[src/rtl/mips_mem_pkg.sv]
// Shared types and widths for the multi-cycle MIPS data-memory controller.
package mips_mem_pkg;

    typedef enum logic [1:0] {IDLE, WAIT, DONE} dmem_state_t;

    localparam int WORD_W = 32;
    localparam int CNT_W  = 4;

endpackage

[src/rtl/dmem_array.sv]
// Word-addressed data storage: synchronous write port, combinational read port.
// Contents are deliberately not reset.
module dmem_array
    import mips_mem_pkg::*;
#(
    parameter int DEPTH = 64,
    parameter int IDX_W = $clog2(DEPTH)
) (
    input  logic              clk,
    input  logic              we,
    input  logic [IDX_W-1:0]  idx,
    input  logic [WORD_W-1:0] wd,
    output logic [WORD_W-1:0] rd
);

    logic [WORD_W-1:0] mem [DEPTH];

    always_ff @(posedge clk) begin
        if (we) begin
            mem[idx] <= wd;
        end
    end

    assign rd = mem[idx];

endmodule

[src/rtl/data_mem_ctrl.sv]
// Multi-cycle data-memory controller: stalls the core while a load/store waits
// LATENCY cycles on the array, then commits during a one-cycle DONE state.
module data_mem_ctrl
    import mips_mem_pkg::*;
#(
    parameter int DEPTH   = 64,
    parameter int LATENCY = 2
) (
    input  logic              clk,
    input  logic              reset,
    input  logic              MemRead,
    input  logic              MemWrite,
    input  logic [WORD_W-1:0] addr,
    input  logic [WORD_W-1:0] WriteData,
    output logic [WORD_W-1:0] ReadData,
    output logic              stall,
    output logic              misaligned
);

    localparam int IDX_W = $clog2(DEPTH);

    dmem_state_t       state_q;
    logic [CNT_W-1:0]  cnt_q;
    logic [IDX_W-1:0]  idx_q;
    logic [WORD_W-1:0] wdata_q;
    logic              isWrite_q;
    logic [WORD_W-1:0] readData_q;

    logic              anyOp;
    logic              req;
    logic              accessNow;
    logic              arrayWe;
    logic [WORD_W-1:0] arrayRd;
    logic [WORD_W-IDX_W-3:0] unusedAddrBits;

    // Upper address bits are dropped on purpose so addresses wrap modulo DEPTH*4.
    assign unusedAddrBits = addr[WORD_W-1:IDX_W+2];

    assign anyOp      = MemRead | MemWrite;
    assign misaligned = anyOp & (addr[1:0] != 2'b00);
    assign req        = anyOp & ~misaligned;
    assign stall      = ((state_q == IDLE) & req) | (state_q == WAIT);
    assign accessNow  = (state_q == WAIT) & (cnt_q == '0);
    assign arrayWe    = accessNow & isWrite_q;
    assign ReadData   = readData_q;

    dmem_array #(
        .DEPTH (DEPTH),
        .IDX_W (IDX_W)
    ) u_array (
        .clk (clk),
        .we  (arrayWe),
        .idx (idx_q),
        .wd  (wdata_q),
        .rd  (arrayRd)
    );

    // Inputs are captured only on IDLE->WAIT; a request still held in DONE
    // belongs to the committing instruction and must not restart.
    always_ff @(posedge clk or posedge reset) begin
        if (reset) begin
            state_q    <= IDLE;
            cnt_q      <= '0;
            idx_q      <= '0;
            wdata_q    <= '0;
            isWrite_q  <= 1'b0;
            readData_q <= '0;
        end else begin
            case (state_q)
                IDLE: begin
                    if (req) begin
                        state_q   <= WAIT;
                        cnt_q     <= CNT_W'(LATENCY - 1);
                        idx_q     <= addr[2 +: IDX_W];
                        wdata_q   <= WriteData;
                        isWrite_q <= MemWrite;
                    end
                end
                WAIT: begin
                    if (cnt_q == '0) begin
                        state_q <= DONE;
                        if (!isWrite_q) begin
                            readData_q <= arrayRd;
                        end
                    end else begin
                        cnt_q <= cnt_q - 1'b1;
                    end
                end
                DONE: begin
                    state_q <= IDLE;
                end
                default: begin
                    state_q <= IDLE;
                end
            endcase
        end
    end

endmodule

[config.mk]
export PLATFORM = ihp-sg13g2
export DESIGN_NAME = data_mem_ctrl
export DESIGN_NICKNAME = d
export VERILOG_FILES = /design/src/rtl/mips_mem_pkg.sv /design/src/rtl/dmem_array.sv /design/src/rtl/data_mem_ctrl.sv
export SDC_FILE = /design/constraint.sdc
export NUM_CORES = 2
export LEC_CHECK = 0
export BUFFER_PORTS_ARGS = -buffer_cell sg13g2_buf_2
export CORE_ASPECT_RATIO = 0.9
export CORE_MARGIN = 25
export CORE_UTILIZATION = 60
export DETAILED_ROUTE_END_ITERATION = 16
export PLACE_DENSITY = 0.8
export SKIP_CTS_REPAIR_TIMING = 1
export SLEW_MARGIN = 5
export SYNTH_ARGS = -nofsm -noshare
export SYNTH_HDL_FRONTEND = slang
export SYNTH_SLANG_ARGS = --single-unit
export TNS_END_PERCENT = 5
[constraint.sdc]
create_clock -name clk -period 2.8 [get_ports clk]
set_input_delay 0.42 -clock clk [delete_from_list [all_inputs] [get_ports clk]]
set_output_delay 0.42 -clock clk [all_outputs]
set_load 0.05 [all_outputs]
==> flow_summary.json <==
{
  "grt_first_pass_wirelength_mm": 636,
  "postSynthCellCount": 7145,
  "holdPathEnd": "idx_q[0]$_DFFE_PP0P_",
  "layout-drive-gt1-share": 0.0939,
  "ios": 102,
  "hp-class": "in -> reg",
  "wl_per_cell_um": 45.9,
  "netlist_area_um2": 189000,
  "synth.area.top_cells": "dfrbpq_1, mux2_1, buf_16",
  "power_density_nw_per_um2": 468,
  "path_buf_inv": 3,
  "start_util": 0.604,
  "cpPeakStageDelay_ns": 0.65,
  "final_cell_area_um2": 214000,
  "skew_ns": 0.0178,
  "syn-mean-instance-area_um2": 26.4,
  "placedCellCount": 9611,
  "ir_drop_v": 0.0133,
  "port-buffer-count": 77,
  "setup_ws_ns": 0.144,
  "synth_common_cells": "mux2_1, dfrbpq_1, a22oi_1, buf_1, o21ai_1",
  "dieHeight_um": 582,
  "numCtsBuffers": 347,
  "cts_tree": "built",
  "vias_per_cell": 6.81,
  "arrival_ns": 2.98,
  "crit_type": "reg -> reg",
  "drt-pass1-iter-count": 7,
  "hold_depth": 2,
  "cap_violations": 0,
  "endpoint_kind": "flop",
  "rr_worst_depth": 8,
  "r2r-start": "idx_q[0]$_DFFE_PP0P_",
  "synth-seq-area-share": 0.551,
  "vias": 68000,
  "synth_most_common_cell": "mux2_1",
  "place_area_um2": 197000,
  "htree_levels": 6,
  "fmax_mhz": 376,
  "insertion_delay_ns": 0.46,
  "grt_pass1_vias": 69300,
  "synth-main-ff-cell": "dfrbpq_1",
  "grt_overflow_total": 0,
  "slowest_stage": "nor2_2",
  "worstPathCellList": "buf_2 > or2_1 > nor2_2 > nand2_2 > buf_1 > nor2_2 > buf_4 > mux2_1",
  "rsz0062_at_grt": "false",
  "final_antenna_net_count": 0,
  "slew_violations": 0,
  "numClockSinks": 2125,
  "grt_antenna_before_repair": 5,
  "tap-cell-count": 0,
  "grt_max_degree": 17,
  "yosysTopAreaCell": "dfrbpq_1",
  "ys_ff_latch": 2125,
  "clock_path_buffers": 4,
  "die_w_um": 642,
  "cp_max_fo": 8,
  "synth.top_cell.area_share": 0.551,
  "ff2ff_setup_slack_ns": 0.14,
  "relSlewSlack": 0.676,
  "power_leakage_nw": 7820,
  "nNetsFinal": 10000,
  "dpl.hpwl_mm": 338,
  "final_cells": 9991,
  "hold_viol_final": 0,
  "routed_wl_mm": 458,
  "track_usage": 0.152,
  "syn_to_final_growth_pct": 13.4,
  "finalSetupTns_ns": 0,
  "seq_area_um2": 104000,
  "dieArea_um2": 374000,
  "fillers": 12700,
  "status": "finished, violations left",
  "crit_top_cell": "nor2_2",
  "root_buffer": "buf_16",
  "synth_warnings": 1,
  "synth_cell_types": 36,
  "coreArea_um2": 313000,
  "fin_crit_ns": 2.66,
  "path_clk_slew_ns": 0.02,
  "fp-row-count": 140,
  "tightestPinTransition_ns": 0.813,
  "violations": "max-fanout violations",
  "min-delay-start": "addr[2]",
  "drt_iter0_drc": 5799,
  "fin_crit_sh": 0.949,
  "critPathRequiredTime_ns": 3.13,
  "critPathTopFamily": "simple AND/OR/NAND/NOR gates",
  "startpoint_type": "flop",
  "multi_input_area_um2": 66200,
  "finalSetupViolations": 0,
  "worstReg2RegEnd": "u_array.mem[60][19]$_DFFE_PP_",
  "drv_fanout": 1,
  "post-place-ws_ns": 0.218,
  "globalplace.congestion": 0.514,
  "drcViolationCount": 0
}
## registers in the layout, indices dropped and copies added, names as in the netlist
| name | count |
|---|---|
| wdata_q | 32 |
| state_q | 2 |
| ReadData | 32 |
| idx_q | 6 |
| isWrite_q | 1 |
| cnt_q | 4 |
| u_array.mem | 2048 |
## per-layer routing
metal / up-vias / GRT usage / wire length [µm]
Metal2: 33100 / 0.341 / 211000
Metal4: 139 / 0.0156 / 31300
Metal3: 3195 / 0.260 / 214000
Metal5: - / 0.000652 / 1660
Metal1: 31600 / - / -
## logic make-up after synthesis
family	Yosys count	synth area share
multiplexers	2561	0.265
flip-flops	2125	0.551
buffers and inverters	925	0.0990
other	1	0.0000384
AO/OA/AOI/OAI	935	0.0549
AND/OR/NAND/NOR	598	0.0301
## through the flow
stage	hold WS (ns)	total power [W]	utilization
after floorplan	0.281	0.0638	-
after global placement	0.293	0.0699	0.630
after detailed placement	0.297	0.0704	0.630
after CTS	-0.00672	0.0993	0.685
after global routing	0.00133	0.102	0.685
final	0.162	0.100	0.685
## how the worst max path moves through the flow
| stage | cells past startpoint | startpoint | end |
|---|---|---|---|
| 6_report | 8 | idx_q[0]$_DFFE_PP0P_ | u_array.mem[60][19]$_DFFE_PP_ |
| 4_1_cts | 9 | idx_q[2]$_DFFE_PP0P_ | ReadData[11]$_DFFE_PP0P_ |
| 3_3_place_gp | 9 | idx_q[2]$_DFFE_PP0P_ | ReadData[11]$_DFFE_PP0P_ |
| 5_1_grt | 9 | idx_q[2]$_DFFE_PP0P_ | ReadData[16]$_DFFE_PP0P_ |
| 2_1_floorplan | 1 | reset | ReadData[0]$_DFFE_PP0P_ |
| 3_5_place_dp | 9 | idx_q[2]$_DFFE_PP0P_ | ReadData[11]$_DFFE_PP0P_ |
## worst reg2reg max path: cells and delay by family, from the launching register on
family,cells,stage delay (ns)
buf+inv,3,0.79
flops,1,0.30
mux,1,0.19
simple gates,4,1.25
## placed cells by master (no fill, tap or decap), types with 11 or more instances in the layout
cell type,synthesis,final
a22oi_1,331,331
a221oi_1,199,199
mux4_1,182,182
buf_2,47,331
o21ai_1,227,227
nand3b_1,19,19
nor2_2,44,45
nand2_1,78,78
buf_8,194,71
nor2_1,89,88
nor3_1,25,25
a21oi_1,119,119
nand4_1,11,11
buf_1,269,803
or2_1,15,15
mux2_1,2379,2379
a21o_1,59,59
nand2_2,29,29
nand2b_1,72,72
nor2b_1,33,33
tiehi,1,2048
buf_16,204,378
nor4_1,13,13
buf_4,149,77
inv_1,61,61
and3_1,24,24
nand3_1,57,57
and2_1,46,46
and4_1,27,27
dfrbpq_1,2125,2125
## power by group
group | internal [W] | switching [W] | total [W]
Combinational | 0.00878 | 0.0140 | 0.0228
Sequential | 0.0463 | 0.00188 | 0.0482
Clock | 0.0196 | 0.00973 | 0.0293
## cell type report
type,count,share of cell area
sequential,2125,0.486
antenna,1,0.0000254
timing repair buffer,1283,0.0544
inverter,62,0.00158
clock buffer,378,0.0799
multi-input combinational,4094,0.309
tie,2048,0.0694
No activity file was read; power rests on OpenSTA's default activity.
